File: config.mk
export PLATFORM = asap7
export DESIGN_NAME = wb_pseudorandom_flat
export DESIGN_NICKNAME = d
export VERILOG_FILES = /design/src/rtl/wb_pseudorandom_if.sv /design/src/rtl/wb_pseudorandom.sv /design/src/flat_wrapper.sv
export SDC_FILE = /design/constraint.sdc
export NUM_CORES = 1
export LEC_CHECK = 0
export ABC_AREA = 1
export ABC_CLOCK_PERIOD_IN_PS = 320
export CAP_MARGIN = 20
export CORE_MARGIN = 0.5
export CORE_UTILIZATION = 50
export CORNER = TC
export DETAILED_ROUTE_END_ITERATION = 8
export DONT_BUFFER_PORTS = 1
export GPL_TIMING_DRIVEN = 0
export PLACE_DENSITY_LB_ADDON = 0.12
export SYNTH_ARGS = -nofsm -noshare
export SYNTH_HDL_FRONTEND = slang
export SYNTH_SLANG_ARGS = --single-unit
File: constraint.sdc
# times in ps, capacitances in fF
create_clock -name wb_clk_i -period 320 [get_ports wb_clk_i]
set_clock_uncertainty 20 [all_clocks]
set_input_delay 32 -clock wb_clk_i [delete_from_list [all_inputs] [get_ports wb_clk_i]]
set_output_delay 32 -clock wb_clk_i [all_outputs]
set_load 1 [all_outputs]
File: src/rtl/wb_pseudorandom_if.sv
// Wishbone slave bus bundle for the pseudorandom peripheral.
// Signal names are from the slave's point of view.
interface wb_pseudorandom_if;
  logic        wbs_stb_i;
  logic        wbs_cyc_i;
  logic        wbs_we_i;
  logic [3:0]  wbs_sel_i;
  logic [31:0] wbs_adr_i;
  logic [31:0] wbs_dat_i;
  logic        wbs_ack_o;
  logic [31:0] wbs_dat_o;

  modport master (
    output wbs_stb_i, wbs_cyc_i, wbs_we_i, wbs_sel_i, wbs_adr_i, wbs_dat_i,
    input  wbs_ack_o, wbs_dat_o
  );

  modport slave (
    input  wbs_stb_i, wbs_cyc_i, wbs_we_i, wbs_sel_i, wbs_adr_i, wbs_dat_i,
    output wbs_ack_o, wbs_dat_o
  );
endinterface

File: src/rtl/wb_pseudorandom.sv
// Wishbone slave holding a 32-bit Galois LFSR that firmware can seed, step,
// read and count, with a step-burst engine and a burst-done interrupt.
module wb_pseudorandom #(
  parameter logic [31:0] BASE_ADDR    = 32'h3000_0000,
  parameter logic [31:0] SEED_DEFAULT = 32'hACE1_2468,
  parameter logic [31:0] POLY         = 32'h8020_0003
) (
  input  logic                 wb_clk_i,
  input  logic                 wb_rst_i,
  wb_pseudorandom_if.slave     wbs,
  output logic [7:0]           rnd_o,
  output logic                 irq_o
);

  localparam logic [5:0] OFF_CTRL   = 6'h00;
  localparam logic [5:0] OFF_SEED   = 6'h01;
  localparam logic [5:0] OFF_DATA   = 6'h02;
  localparam logic [5:0] OFF_COUNT  = 6'h03;
  localparam logic [5:0] OFF_STEP   = 6'h04;
  localparam logic [5:0] OFF_STATUS = 6'h05;

  logic [31:0] state_q, state_d;
  logic [31:0] seed_q, seed_d;
  logic [2:0]  ctrl_q, ctrl_d;
  logic [31:0] count_q, count_d;
  logic [15:0] burst_q, burst_d;
  logic        done_q, done_d;
  logic        ack_q, ack_d;
  logic [31:0] dat_q, dat_d;

  logic        req, wr, rd;
  logic [5:0]  off;
  logic [31:0] seed_merged, seed_new, step_val, rd_mux;
  logic        seed_wr, read_step, do_step, busy;

  assign req  = wbs.wbs_stb_i & wbs.wbs_cyc_i & ~ack_q &
                (wbs.wbs_adr_i[31:8] == BASE_ADDR[31:8]);
  assign wr   = req & wbs.wbs_we_i;
  assign rd   = req & ~wbs.wbs_we_i;
  assign off  = wbs.wbs_adr_i[7:2];
  assign busy = (burst_q != 16'd0);

  generate
    for (genvar gi = 0; gi < 4; gi++) begin : g_seed_bytes
      assign seed_merged[gi*8 +: 8] = wbs.wbs_sel_i[gi] ? wbs.wbs_dat_i[gi*8 +: 8]
                                                        : seed_q[gi*8 +: 8];
    end
  endgenerate

  // A zero seed would lock the LFSR, so it is replaced before it lands anywhere.
  assign seed_new  = (seed_merged == 32'd0) ? SEED_DEFAULT : seed_merged;
  assign seed_wr   = wr && (off == OFF_SEED);
  assign read_step = rd && (off == OFF_DATA) && ctrl_q[1];
  assign do_step   = ctrl_q[0] | busy | read_step;
  assign step_val  = state_q[0] ? ((state_q >> 1) ^ POLY) : (state_q >> 1);

  always_comb begin
    rd_mux = 32'd0;
    case (off)
      OFF_CTRL:   rd_mux = {29'd0, ctrl_q};
      OFF_SEED:   rd_mux = seed_q;
      OFF_DATA:   rd_mux = state_q;
      OFF_COUNT:  rd_mux = count_q;
      OFF_STEP:   rd_mux = {16'd0, burst_q};
      OFF_STATUS: rd_mux = {30'd0, done_q, busy};
      default:    rd_mux = 32'd0;
    endcase
  end

  always_comb begin
    state_d = state_q;
    seed_d  = seed_q;
    ctrl_d  = ctrl_q;
    count_d = count_q;
    burst_d = burst_q;
    done_d  = done_q;
    ack_d   = req;
    dat_d   = rd ? rd_mux : 32'd0;

    if (rd && (off == OFF_STATUS)) done_d = 1'b0;

    // Seed load beats stepping and cancels any burst in flight.
    if (seed_wr) begin
      state_d = seed_new;
      seed_d  = seed_new;
      burst_d = 16'd0;
    end else if (do_step) begin
      state_d = step_val;
      count_d = count_q + 32'd1;
      if (busy) begin
        burst_d = burst_q - 16'd1;
        if (burst_q == 16'd1) done_d = 1'b1;
      end
    end

    if (wr && (off == OFF_CTRL) && wbs.wbs_sel_i[0]) ctrl_d = wbs.wbs_dat_i[2:0];
    if (wr && (off == OFF_COUNT)) count_d = 32'd0;
    if (wr && (off == OFF_STEP) && (wbs.wbs_dat_i[15:0] != 16'd0))
      burst_d = wbs.wbs_dat_i[15:0];
  end

  always_ff @(posedge wb_clk_i) begin
    if (wb_rst_i) begin
      state_q <= SEED_DEFAULT;
      seed_q  <= SEED_DEFAULT;
      ctrl_q  <= 3'b010;
      count_q <= 32'd0;
      burst_q <= 16'd0;
      done_q  <= 1'b0;
      ack_q   <= 1'b0;
      dat_q   <= 32'd0;
    end else begin
      state_q <= state_d;
      seed_q  <= seed_d;
      ctrl_q  <= ctrl_d;
      count_q <= count_d;
      burst_q <= burst_d;
      done_q  <= done_d;
      ack_q   <= ack_d;
      dat_q   <= dat_d;
    end
  end

  assign wbs.wbs_ack_o = ack_q;
  assign wbs.wbs_dat_o = dat_q;
  assign rnd_o         = state_q[7:0];
  assign irq_o         = done_q & ctrl_q[2];

endmodule

File: src/flat_wrapper.sv
// flat-port wrapper written by rule: the top's interface ports become plain ports
module wb_pseudorandom_flat 
#(
  parameter logic [31:0] BASE_ADDR    = 32'h3000_0000,
  parameter logic [31:0] SEED_DEFAULT = 32'hACE1_2468,
  parameter logic [31:0] POLY         = 32'h8020_0003
)
  (wb_clk_i, wb_rst_i, rnd_o, irq_o, wbs_wbs_stb_i, wbs_wbs_cyc_i, wbs_wbs_we_i, wbs_wbs_sel_i, wbs_wbs_adr_i, wbs_wbs_dat_i, wbs_wbs_ack_o, wbs_wbs_dat_o);
  wb_pseudorandom_if wbs_i ();
  input  logic wb_clk_i;
  input  logic wb_rst_i;
  output logic [7:0] rnd_o;
  output logic irq_o;
  input wire logic [$bits(wbs_i.wbs_stb_i)-1:0] wbs_wbs_stb_i;
  input wire logic [$bits(wbs_i.wbs_cyc_i)-1:0] wbs_wbs_cyc_i;
  input wire logic [$bits(wbs_i.wbs_we_i)-1:0] wbs_wbs_we_i;
  input wire logic [$bits(wbs_i.wbs_sel_i)-1:0] wbs_wbs_sel_i;
  input wire logic [$bits(wbs_i.wbs_adr_i)-1:0] wbs_wbs_adr_i;
  input wire logic [$bits(wbs_i.wbs_dat_i)-1:0] wbs_wbs_dat_i;
  output wire logic [$bits(wbs_i.wbs_ack_o)-1:0] wbs_wbs_ack_o;
  output wire logic [$bits(wbs_i.wbs_dat_o)-1:0] wbs_wbs_dat_o;
  assign wbs_i.wbs_stb_i = wbs_wbs_stb_i;
  assign wbs_i.wbs_cyc_i = wbs_wbs_cyc_i;
  assign wbs_i.wbs_we_i = wbs_wbs_we_i;
  assign wbs_i.wbs_sel_i = wbs_wbs_sel_i;
  assign wbs_i.wbs_adr_i = wbs_wbs_adr_i;
  assign wbs_i.wbs_dat_i = wbs_wbs_dat_i;
  assign wbs_wbs_ack_o = wbs_i.wbs_ack_o;
  assign wbs_wbs_dat_o = wbs_i.wbs_dat_o;
  wb_pseudorandom #(.BASE_ADDR(BASE_ADDR), .SEED_DEFAULT(SEED_DEFAULT), .POLY(POLY)) u_core (.wb_clk_i(wb_clk_i), .wb_rst_i(wb_rst_i), .wbs(wbs_i), .rnd_o(rnd_o), .irq_o(irq_o));
endmodule
-- Word-level counts from Yosys, hierarchy flattened
Cells that the tools add are included.
- flip-flop bits (word level): 149
- input bits: 73
- output and inout bits: 42
- word-level logic and storage cells: 68
- $add $sub $neg: 2
- equal/unequal tests: 7
- muxes and demuxes: 18
- bitwise gates (word level): 13
- reduce and logical (&&, ||, !) cells: 20
- operators with widths (operator ; count):
    $pmux 32 s6 ; 1
    $mux 32 ; 4
    $mux 16 ; 4
    $add 32x1->32 const B ; 1
    $logic_not 32->1 ; 1
    $mux 8 ; 4
    $reduce_bool 16->1 ; 2
    $eq 24x22->1 const B ; 1
    $eq 16x1->1 const B ; 1
    $sub 16x1->16 const B ; 1
    $eq 6x2->1 const B ; 2
    $eq 6x3->1 const B ; 2
    $logic_and 1x1->1 ; 9
    $and 1x1->1 ; 6
    $eq 6x1->1 const B ; 1
    $logic_not 6->1 ; 1
    $reduce_bool 3->1 ; 2
    $mux 1 ; 5
    $not 1->1 ; 4
    $not 3->4 ; 1
    $reduce_and 2->1 ; 2
    $reduce_or 2->1 ; 2
    $or 1x1->1 ; 2
    $reduce_bool 2->1 ; 1

-- Depth between registers and ports, before layout
Gate-level depths: netlist of run 1.
- depth after elaboration: 10
- mapped depth: 12

-- Worst setup path before layout of run 1
No wires, ideal clock.
- kind: reg-to-reg
- start: register u_core.burst_q[0]
- end: register u_core.count_q[8]
- setup time: 21.5 ps
- arrival time: 314.6 ps
- required time: 278.5 ps
- setup slack: -36.1 ps
- stages on the path, launching flop included: 12
- period minus slack after synthesis: 356.1 ps
- cells stage by stage: DFFHQNx1 -> NAND2x2 -> NOR2x2 -> AND3x1 -> BUFx6f -> NAND2x2 -> NOR2x2 -> OAI21x1 -> NAND2x2 -> BUFx12f -> NAND2x2 -> AOI21x1
- word-level cells in the longest chain between the ends: 4
- RTL lines (element ; line ; RTL):
    from (decl) ; wb_pseudorandom.sv:26 ; logic [15:0] burst_q, burst_d;
    from (signal assigned) ; wb_pseudorandom.sv:117 ; burst_q <= burst_d;
    $reduce_bool 16->1 ; wb_pseudorandom.sv:41 ; assign busy = (burst_q != 16'd0);
    $or 1x1->1 (2 in series) ; wb_pseudorandom.sv:54 ; assign do_step = ctrl_q[0] | busy | read_step;
    $reduce_and 2->1 (no source line) ; - ;
    to (signal assigned) ; wb_pseudorandom.sv:116 ; count_q <= count_d;
    to (decl) ; wb_pseudorandom.sv:25 ; logic [31:0] count_q, count_d;
Every way passes these cells.
A chain may end at the register's enable or synchronous reset.

-- Final worst setup path of run 1
- start: register u_core.ack_q, in the netlist u_core.wbs.wbs_ack_o
- end: register u_core.seed_q[24]
- word-level cells in the longest chain between the ends: 5
- RTL lines (element ; line ; RTL):
    from (decl) ; wb_pseudorandom.sv:28 ; logic ack_q, ack_d;
    from (signal assigned) ; wb_pseudorandom.sv:119 ; ack_q <= ack_d;
    $not 1->1 ; wb_pseudorandom.sv:36 ; assign req = wbs.wbs_stb_i & wbs.wbs_cyc_i & ~ack_q &
    $and 1x1->1 (2 in series) ; wb_pseudorandom.sv:36 ;
    $and 1x1->1 ; wb_pseudorandom.sv:38 ; assign wr = req & wbs.wbs_we_i;
    $logic_and 1x1->1 ; wb_pseudorandom.sv:52 ; assign seed_wr = wr && (off == OFF_SEED);
    to (signal assigned) ; wb_pseudorandom.sv:105 ; seed_q <= SEED_DEFAULT;
    to (signal assigned) ; wb_pseudorandom.sv:114 ; seed_q <= seed_d;
    to (decl) ; wb_pseudorandom.sv:23 ; logic [31:0] seed_q, seed_d;
Every way passes these cells.

==> results of run 1 <==
==> synth_stat cells (all sizes together) <==
cell	n	share of area
AOI22	19	0.018
AND2	28	0.016
AND5	1	0.00077
OR3	4	0.0023
AO32	1	0.00077
OA211	1	0.00077
XOR2	32	0.034
OA22	14	0.014
DFFHQN	149	0.29
AO22	2	0.0017
BUF	67	0.038
NAND3	54	0.058
AND4	3	0.0021
XNOR2	7	0.0074
INV	150	0.044
OAI21	91	0.070
AO21	22	0.013
OA21	43	0.029
NAND2	237	0.15
AOI221	3	0.0041
OR2	2	0.0012
AOI21	108	0.083
AND3	20	0.012
NOR2	171	0.10
NOR3	7	0.0074
OR4	6	0.0041
==> worst paths after layout <==
path | depth (start not counted) | endpoint | slack [ps]
max reg2reg | 8 | u_core.seed_q[24] | -13
min reg2reg | 1 | u_core.ctrl_q[1] | 37
max | 8 | u_core.seed_q[24] | -13
min | 7 | u_core.state_q[28] | 4
==> per-stage QoR <==
stage | TNS (ps) | std cells | instance area, um^2 | utilization
CTS | -432.2 | 1577 | 176.5 | 0.5891
global route | -1176 | 1602 | 181.9 | 0.6074
floorplan | -984.2 | 1242 | 151.5 | -
detailed placement | -4107 | 1370 | 155.2 | 0.5181
finish | -340.7 | 1602 | 181.9 | 0.6074
global placement | -4090 | 1370 | 155.2 | 0.5181
==> where the power goes <==
group          leakage [nW]  internal, mW  switching, mW
clock network          8.11         0.341          0.223
logic                   145        0.0404         0.0584
registers              32.4         0.553       0.000241
==> sequential cells by signal, indices dropped and copies added (netlist names) <==
signal,cells
u_core.state_q,32
u_core.wbs.wbs_dat_o,32
u_core.ctrl_q,3
u_core.burst_q,16
u_core.count_q,32
u_core.seed_q,32
u_core.done_q,1
u_core.wbs.wbs_ack_o,1
==> what timing repair did <==
item,CTS,global route
pin swaps,39,58
gates resized for setup,49,64
hold endpoints to repair,93,2
hold buffers,131,2
gates cloned,7,10
setup endpoints to repair,99,115
setup buffers,39,15
==> kinds of logic (layout without fill, tap and decap cells) <==
logic type / after synthesis / count (layout) / share of synthesized area
AO/OA/AOI/OAI: 304 / 304 / 0.2347
XOR/XNOR: 39 / 39 / 0.04141
buffers and inverters: 217 / 447 / 0.08147
flip-flops: 149 / 149 / 0.2876
AND/OR/NAND/NOR: 533 / 535 / 0.3548
==> worst register-to-register path: stages (launching register included) <==
cell and delay (ps):
DFFHQNx1 59, INVx2 23, NOR2x2 17, NAND3x2 25, NOR3x1 38, BUFx4f 44
BUFx2 42, AO21x1 38, AOI21x1 12
==> routing by layer <==
layer,up-vias,routed length (um)
M3,617,1949
M2,6245,1429
M1,4406,-
M6,0,0
M5,0,60
M4,79,341
M7,-,0
==> cell type report <==
class	count	area [um^2]	share of cell area
tap	128	3.732	0.02052
inverter	150	6.648	0.03654
clock buffer	26	5.205	0.02861
sequential	149	43.45	0.2388
multi-input combinational	878	98.81	0.5431
timing repair buffer	199	16.88	0.09280
clock inverter	5	0.3645	0.002004
buffer	67	6.838	0.03759
==> impl_metrics.json, run 1 <==
{
  "setup.worst_path.class": "reg2reg",
  "status": "finished with violations",
  "die_x_um": 18.38,
  "cpPeakStageDelay_ps": 59,
  "crit_chain": "INVx2, NOR2x2, NAND3x2, NOR3x1, BUFx4f, BUFx2, AO21x1, AOI21x1",
  "cp-start-kind": "register",
  "clock.fmax_mhz": 3002,
  "m3_usage": 0.2861,
  "top_usage_layer": "M2",
  "m4_usage": 0.03277,
  "fp.dieH_um": 18.38,
  "min_from": "wbs_wbs_dat_i[28]",
  "die_area_um2": 337.8,
  "areaGrowthSynthToFinish_pct": 20.44,
  "rsz0062_at_grt": "true",
  "grtUsageTotal": 0.1347,
  "synth_seq_cells": 149,
  "netlist_instances": 1242,
  "setup_viol": 59,
  "grt_max_degree": 17,
  "final_nets": 1535,
  "place_congestion": 0.5770,
  "n_fill_cell": 1632,
  "path_clk_slew_ps": 17,
  "timing.final.crit_period_ps": 333.1,
  "critPathRequiredTime_ps": 369,
  "fin_worst_hold_slack_ps": 4.231,
  "drt_drc_violations_left": 0,
  "clkSinkCount": 149,
  "r2r-start": "u_core.wbs.wbs_ack_o",
  "yosys_warnings": 1,
  "violations": "setup timing",
  "critPathTopFamily": "buffers and inverters",
  "powerDensity_mw_per_mm2": 6683,
  "cts_buffers": 17,
  "hold_path_class": "in2reg",
  "avgSynthCellArea_um2": 0.1216,
  "hold_viol": 0,
  "drtAntennaViolNets": 0,
  "post-place-ws_ps": -74.94,
  "cp-end-kind": "register",
  "peakVddDrop_v": 0.003086,
  "core_um2": 299.5,
  "dr_total_vias": 11350,
  "first_pass_iters": 4,
  "maxSlewHeadroom": 0.6590,
  "grtUsagem2": 0.3071,
  "layout_setup_ws_ps": -13.11,
  "initial_utilization": 0.5043,
  "overflow": 0,
  "drv_cap": 0,
  "hpwl_um": 2716,
  "wl_per_cell_um": 2.360,
  "fin_crit_sh": 1.041,
  "worstSkewPairLatency_ps": 87,
  "final_common_cell": "NAND2x1",
  "worst_ep_arrival_time_ps": 382,
  "diodes": 0,
  "grt_first_pass_wirelength_um": 5615,
  "cp-startpoint": "u_core.wbs.wbs_ack_o",
  "worstMarginPinSlew_ps": 109.1,
  "drt_iter0_markers": 96,
  "drive_above_1_share": 0.3474,
  "io_pins": 115,
  "wl_um": 3780,
  "clk_path_buf_depth": 2,
  "p_total_mw": 1.216,
  "critPathMaxFanout": 10,
  "cts_tree": "built",
  "drv_slew": 0,
  "ys_types": 36,
  "leakagePower_nw": 185.0,
  "vias_per_cell": 7.083,
  "clock-root-buffer": "BUFx4",
  "syn-cell-area_um2": 151.0,
  "num_rows": 64,
  "cpMaxStageDelayCell": "DFFHQNx1",
  "htreeDepth": 4,
  "layout_common_cells": "NAND2x1, BUFx2, NOR2x1",
  "syn-num-nets": 1315,
  "path_buf_inv": 3,
  "portBuffers": 0,
  "seq_area_frac_synth": 0.2876,
  "first_global_vias": 10430
}
Note: power is estimated with default switching activity, not from simulation.
==> inputs of run 2 (changes only) <==
--- a/config.mk
+++ b/config.mk
@@ -8,8 +8,10 @@
 export ABC_AREA = 1
 export ABC_CLOCK_PERIOD_IN_PS = 320
 export CAP_MARGIN = 20
+export CELL_PAD_IN_SITES_DETAIL_PLACEMENT = 2
+export CELL_PAD_IN_SITES_GLOBAL_PLACEMENT = 2
 export CORE_MARGIN = 0.5
-export CORE_UTILIZATION = 50
+export CORE_UTILIZATION = 25
 export CORNER = TC
 export DETAILED_ROUTE_END_ITERATION = 8
 export DONT_BUFFER_PORTS = 1
==> run 2 against run 1 <==
Effect of this change: the flow still finishes with violations (setup timing); design area grew 2.5%; setup slack lost 5.5 ps; die area grew 94%; critical path depth rose by 4; critical path type unchanged; largest power group unchanged; highest routed layer unchanged.
==> impl_metrics.json, run 2 (synthesis results as in run 1) <==
{
  "peakVddDrop_v": 0.003720,
  "core_um2": 595.7,
  "wl_um": 4978,
  "fin_crit_sh": 1.058,
  "reg2reg_depth": 12,
  "first_pass_iters": 3,
  "io_pins": 115,
  "placed_area_um2": 156.7,
  "m4_wirelength_um": 194,
  "overflow": 0,
  "maxSlewHeadroom": 0.6289,
  "topRoutingLayerUsed": "M5",
  "cp-start-kind": "register",
  "cp-startpoint": "u_core.burst_q[3]",
  "drtAntennaViolNets": 0,
  "wl_m2_um": 2210,
  "placed_cells": 1422,
  "grt_first_pass_wirelength_um": 7013,
  "die_area_um2": 654.3,
  "drive_above_1_share": 0.3530,
  "layout_common_cells": "NAND2x1, BUFx2, DFFHQNx1",
  "diodes": 0,
  "violations": "setup timing",
  "areaGrowthSynthToFinish_pct": 23.51,
  "htreeDepth": 4,
  "drt_iter0_markers": 81,
  "drt_drc_violations_left": 0,
  "place_congestion": 0.5458,
  "first_global_vias": 10920,
  "setup_viol": 76,
  "worstSkewPairLatency_ps": 84,
  "cpPeakStageDelay_ps": 68,
  "cts_tree": "built",
  "routed-wl-m3_um": 2465,
  "post-place-ws_ps": -93.32,
  "setup.worst_path.class": "reg2reg",
  "grtUsageTotal": 0.09324,
  "cp-end-kind": "register",
  "grt_max_degree": 17,
  "die_x_um": 25.58,
  "hold_path_class": "in2reg",
  "rr_endpoint": "u_core.state_q[19]",
  "cpMaxStageDelayCell": "DFFHQNx1",
  "fin_area_um2": 186.6,
  "final_cells": 1636,
  "r2r-start": "u_core.burst_q[3]",
  "powerDensity_mw_per_mm2": 7791,
  "hold_end": "u_core.seed_q[20]",
  "dr_total_vias": 11260,
  "drv_slew": 0,
  "layout_setup_ws_ps": -18.60,
  "vias_per_cell": 6.880,
  "num_rows": 90,
  "final_common_cell": "NAND2x1",
  "rsz0062_at_grt": "true",
  "fp.dieH_um": 25.58,
  "wl_per_cell_um": 3.043,
  "hpwl_um": 3659,
  "status": "finished with violations",
  "clk_path_buf_depth": 2,
  "ff2ff_setup_slack_ps": -19,
  "leakagePower_nw": 192.6,
  "crit_chain": "NAND2x2, NOR2x2, AND3x1, BUFx6f, NAND2x2, NOR2x2, OAI21x1, BUFx6f, BUFx6f, NOR2x2, NAND2x1, AOI21x1",
  "path_clk_slew_ps": 14,
  "final_nets": 1516,
  "setup-tns-final_ps": -678.1,
  "min_from": "wbs_wbs_dat_i[20]",
  "clock-root-buffer": "BUFx8",
  "cts_buffers": 17,
  "hold_depth": 6,
  "portBuffers": 0,
  "hold_viol": 0,
  "worstMarginPinSlew_ps": 118.7,
  "initial_utilization": 0.2535,
  "clock.fmax_mhz": 2953,
  "worst_ep_arrival_time_ps": 382,
  "critPathMaxFanout": 5,
  "critPathRequiredTime_ps": 364,
  "n_fill_cell": 3245,
  "drv_cap": 0,
  "timing.final.crit_period_ps": 338.6,
  "clkSinkCount": 149,
  "fin_worst_hold_slack_ps": 6.142
}
[run 2: changes by cell type in the layout (fill, tap and decap cells not counted), sizes merged]
cell,delta
BUF,-16
NAND2,-1
INV,-2
CKINVDC,+1
[run 2: worst max-delay path: cells and delay by family (launching register included)]
family,cells,cell delay (ps)
AO/OA/AOI/OAI,2,36
buffers and inverters,3,65
AND/OR/NAND/NOR,7,122
flip-flops,1,68
[run 2: layout make-up]
cell class / instances / area (um^2) / share of cell area
multi-input combinational: 877 / 99.32 / 0.5324
sequential: 149 / 43.46 / 0.2330
timing repair buffer: 182 / 16.72 / 0.08964
clock buffer: 28 / 7.815 / 0.04189
inverter: 150 / 6.707 / 0.03595
buffer: 66 / 6.663 / 0.03571
tap: 180 / 5.249 / 0.02813
clock inverter: 4 / 0.6269 / 0.003360
[run 2: through the flow]
| stage | util | total power [mW] |
|---|---|---|
| 2_1_floorplan | - | 0.6332 |
| 3_3_place_gp | 0.2630 | 0.6437 |
| 3_5_place_dp | 0.2630 | 0.6437 |
| 4_1_cts | 0.3036 | 1.468 |
| 5_1_grt | 0.3132 | 1.490 |
| 6_report | 0.3132 | 1.454 |
[run 2: routing by layer]
| layer | vias up | track usage |
|---|---|---|
| M1 | 4372 | - |
| M2 | 6483 | 0.2167 |
| M3 | 314 | 0.1917 |
| M4 | 86 | 0.02085 |
| M5 | 0 | 0.02207 |
| M6 | 0 | 0 |
| M7 | - | 0 |
[run 2: power by group]
group,switching [mW],internal [mW]
registers,0.000312,0.555
logic,0.0598,0.0385
clock network,0.276,0.523
[run 2: repair_timing]
action,in CTS,in global routing
setup buffers,39,14
hold endpoints to repair,91,1
endpoints found under the setup margin,131,118
cloned,9,4
hold buffers,116,1
gates resized for setup,72,77
pin swaps,59,49
[run 2: worst max path at each step]
stage / slack (ps) / endpoint / depth (start not counted)
after floorplan: -36 / u_core.count_q[4] / 11
after global placement: -93 / u_core.count_q[12] / 11
after detailed placement: -93 / u_core.count_q[12] / 11
after CTS: -27 / u_core.state_q[19] / 12
after global routing: -32 / u_core.state_q[20] / 12
final: -19 / u_core.state_q[19] / 12
==> inputs of run 3 (changes only) <==
--- a/config.mk
+++ b/config.mk
@@ -13,6 +13,7 @@
 export CORE_MARGIN = 0.5
 export CORE_UTILIZATION = 25
 export CORNER = TC
+export CTS_BUF_LIST = BUFx4_ASAP7_75t_R BUFx8_ASAP7_75t_R
 export DETAILED_ROUTE_END_ITERATION = 8
 export DONT_BUFFER_PORTS = 1
 export GPL_TIMING_DRIVEN = 0
==> run 3 against run 2 <==
Effect of this change: the run still ends with setup timing unresolved; global-route usage fell by 0.094 points; critical path type unchanged; sequential power is 0.9% lower; via count down 1.6%; non-clock buffer count down 33; flip-flop and latch count stayed put; clock-buffer cell count is 7 lower; combinational power down 7.6%; fmax is 0.22% higher; power decreased by 24%.
==> impl_metrics.json, run 3 (synthesis results as in run 1) <==
{
  "wl_per_cell_um": 3.075,
  "comb_power_share": 0.082,
  "n_fill_cell": 3237,
  "seq_power_share": 0.498,
  "setup-tns-final_ps": -474.1,
  "wl_um": 4929,
  "cts_tree": "built",
  "hold_viol": 0,
  "cpMaxStageDelayCell": "DFFHQNx1",
  "peakVddDrop_v": 0.002074,
  "path_clk_slew_ps": 19,
  "p_sw_frac": 0.2675,
  "dr_total_vias": 11070,
  "htreeDepth": 4,
  "cpPeakStageDelay_ps": 69,
  "leakagePower_nw": 182.0,
  "die_x_um": 25.58,
  "num_rows": 90,
  "critPathTopFamily": "simple AND/OR/NAND/NOR gates",
  "worstMarginPinSlew_ps": 118.5,
  "critPathMaxFanout": 5,
  "multi_input_area_um2": 99.60,
  "worstSkewPairLatency_ps": 70,
  "cts_buffers": 17,
  "grt_max_degree": 17,
  "final_common_cell": "NAND2x1",
  "initial_utilization": 0.2535,
  "clock.fmax_mhz": 2960,
  "worst_ep_arrival_time_ps": 371,
  "powerDensity_mw_per_mm2": 6139,
  "io_pins": 115,
  "setup_viol": 50,
  "p_int_mw": 0.8104,
  "status": "finished with violations",
  "rsz0062_at_grt": "true",
  "placed_cells": 1422,
  "path_buf_inv": 3,
  "cp-start-kind": "register",
  "setup.worst_path.class": "reg2reg",
  "drv_cap": 0,
  "switching_power_mw": 0.2961,
  "clk_path_buf_depth": 2,
  "hpwl_um": 3659,
  "overflow": 0,
  "cp-end-kind": "register",
  "p_total_mw": 1.107,
  "fin_worst_hold_slack_ps": 4.063,
  "core_um2": 595.7,
  "cp_common_cell": "NAND2x2",
  "hold_path_class": "in2reg",
  "drive_above_1_share": 0.3331,
  "portBuffers": 0,
  "post-place-ws_ps": -93.32,
  "first_global_vias": 10670,
  "critPathRequiredTime_ps": 354,
  "place_congestion": 0.5458,
  "die_area_um2": 654.3,
  "violations": "setup timing",
  "fin_crit_sh": 1.056,
  "placed_area_um2": 156.7,
  "crit_chain": "NAND2x2, NOR2x2, AND3x1, BUFx6f, NAND2x2, NOR2x2, OAI21x1, NAND2x2, BUFx6f, BUFx12f, NAND2x2, AOI21x1",
  "vias_per_cell": 6.907,
  "grt_first_pass_wirelength_um": 6928,
  "fp.dieH_um": 25.58,
  "first_pass_iters": 3,
  "drt_drc_violations_left": 0,
  "final_nets": 1483,
  "final_cells": 1603,
  "grtUsageTotal": 0.09230,
  "drt_iter0_markers": 72,
  "layout_common_cells": "NAND2x1, NOR2x1, DFFHQNx1",
  "maxSlewHeadroom": 0.6295,
  "drv_slew": 0,
  "diodes": 0,
  "final_util": 0.3026,
  "fin_area_um2": 180.3,
  "areaGrowthSynthToFinish_pct": 19.34,
  "timing.final.crit_period_ps": 337.9,
  "regArea_um2": 43.46,
  "clkPwrFrac": 0.420,
  "layout_setup_ws_ps": -17.86,
  "clock-root-buffer": "BUFx8",
  "clkSinkCount": 149,
  "drtAntennaViolNets": 0
}
## run 3: layout make-up
type / instances / area share
well taps: 180 / 0.02912
clock inverters: 11 / 0.006228
repair buffers: 149 / 0.07789
multi-input cells: 877 / 0.5525
inverters: 150 / 0.03704
clock buffers: 21 / 0.01957
plain buffers: 66 / 0.03656
flip-flops and latches: 149 / 0.2411
## run 3: power by group through the flow
stage                     sequential (mW)  combinational (mW)  clock [mW]
after global placement              0.571              0.0723           0
after CTS                           0.551              0.0918       0.475
after global routing                0.550              0.0963       0.494
after detailed placement            0.571              0.0724           0
after floorplan                     0.571              0.0619           0
final                               0.551              0.0910       0.464
## run 3: metal layers
metal | track usage | wire [um] | vias up
M1 | - | - | 4296
M2 | 0.2167 | 2192 | 6378
M3 | 0.1895 | 2443 | 311
M4 | 0.01966 | 188 | 87
M5 | 0.02083 | 104 | 0
M6 | 0 | 0 | 0
M7 | 0 | 0 | -
## run 3: tightest hold or removal path, cell delays in order
cell     delay, ps
BUFx2           17
NAND2x1         11
OAI21x1         11
NAND3x1         22
AOI21x1         12
## run 3: repair_timing
item                                    CTS  global route
endpoints found under the hold margin    83             0
setup buffers                            32            24
endpoints found under the setup margin  127           127
hold buffers                             81             0
cloned                                    7             6
resized for setup                        58            91
pin swaps                                28            62
## run 3: path summary, 6_finish.rpt
kind,startpoint,end,slack [ps],cells after the start
max,u_core.burst_q[3],u_core.count_q[4],-18,12
min,wbs_wbs_dat_i[4],u_core.seed_q[4],4,5
max reg2reg,u_core.burst_q[3],u_core.count_q[4],-18,12
min reg2reg,u_core.seed_q[26],u_core.seed_q[26],39,1
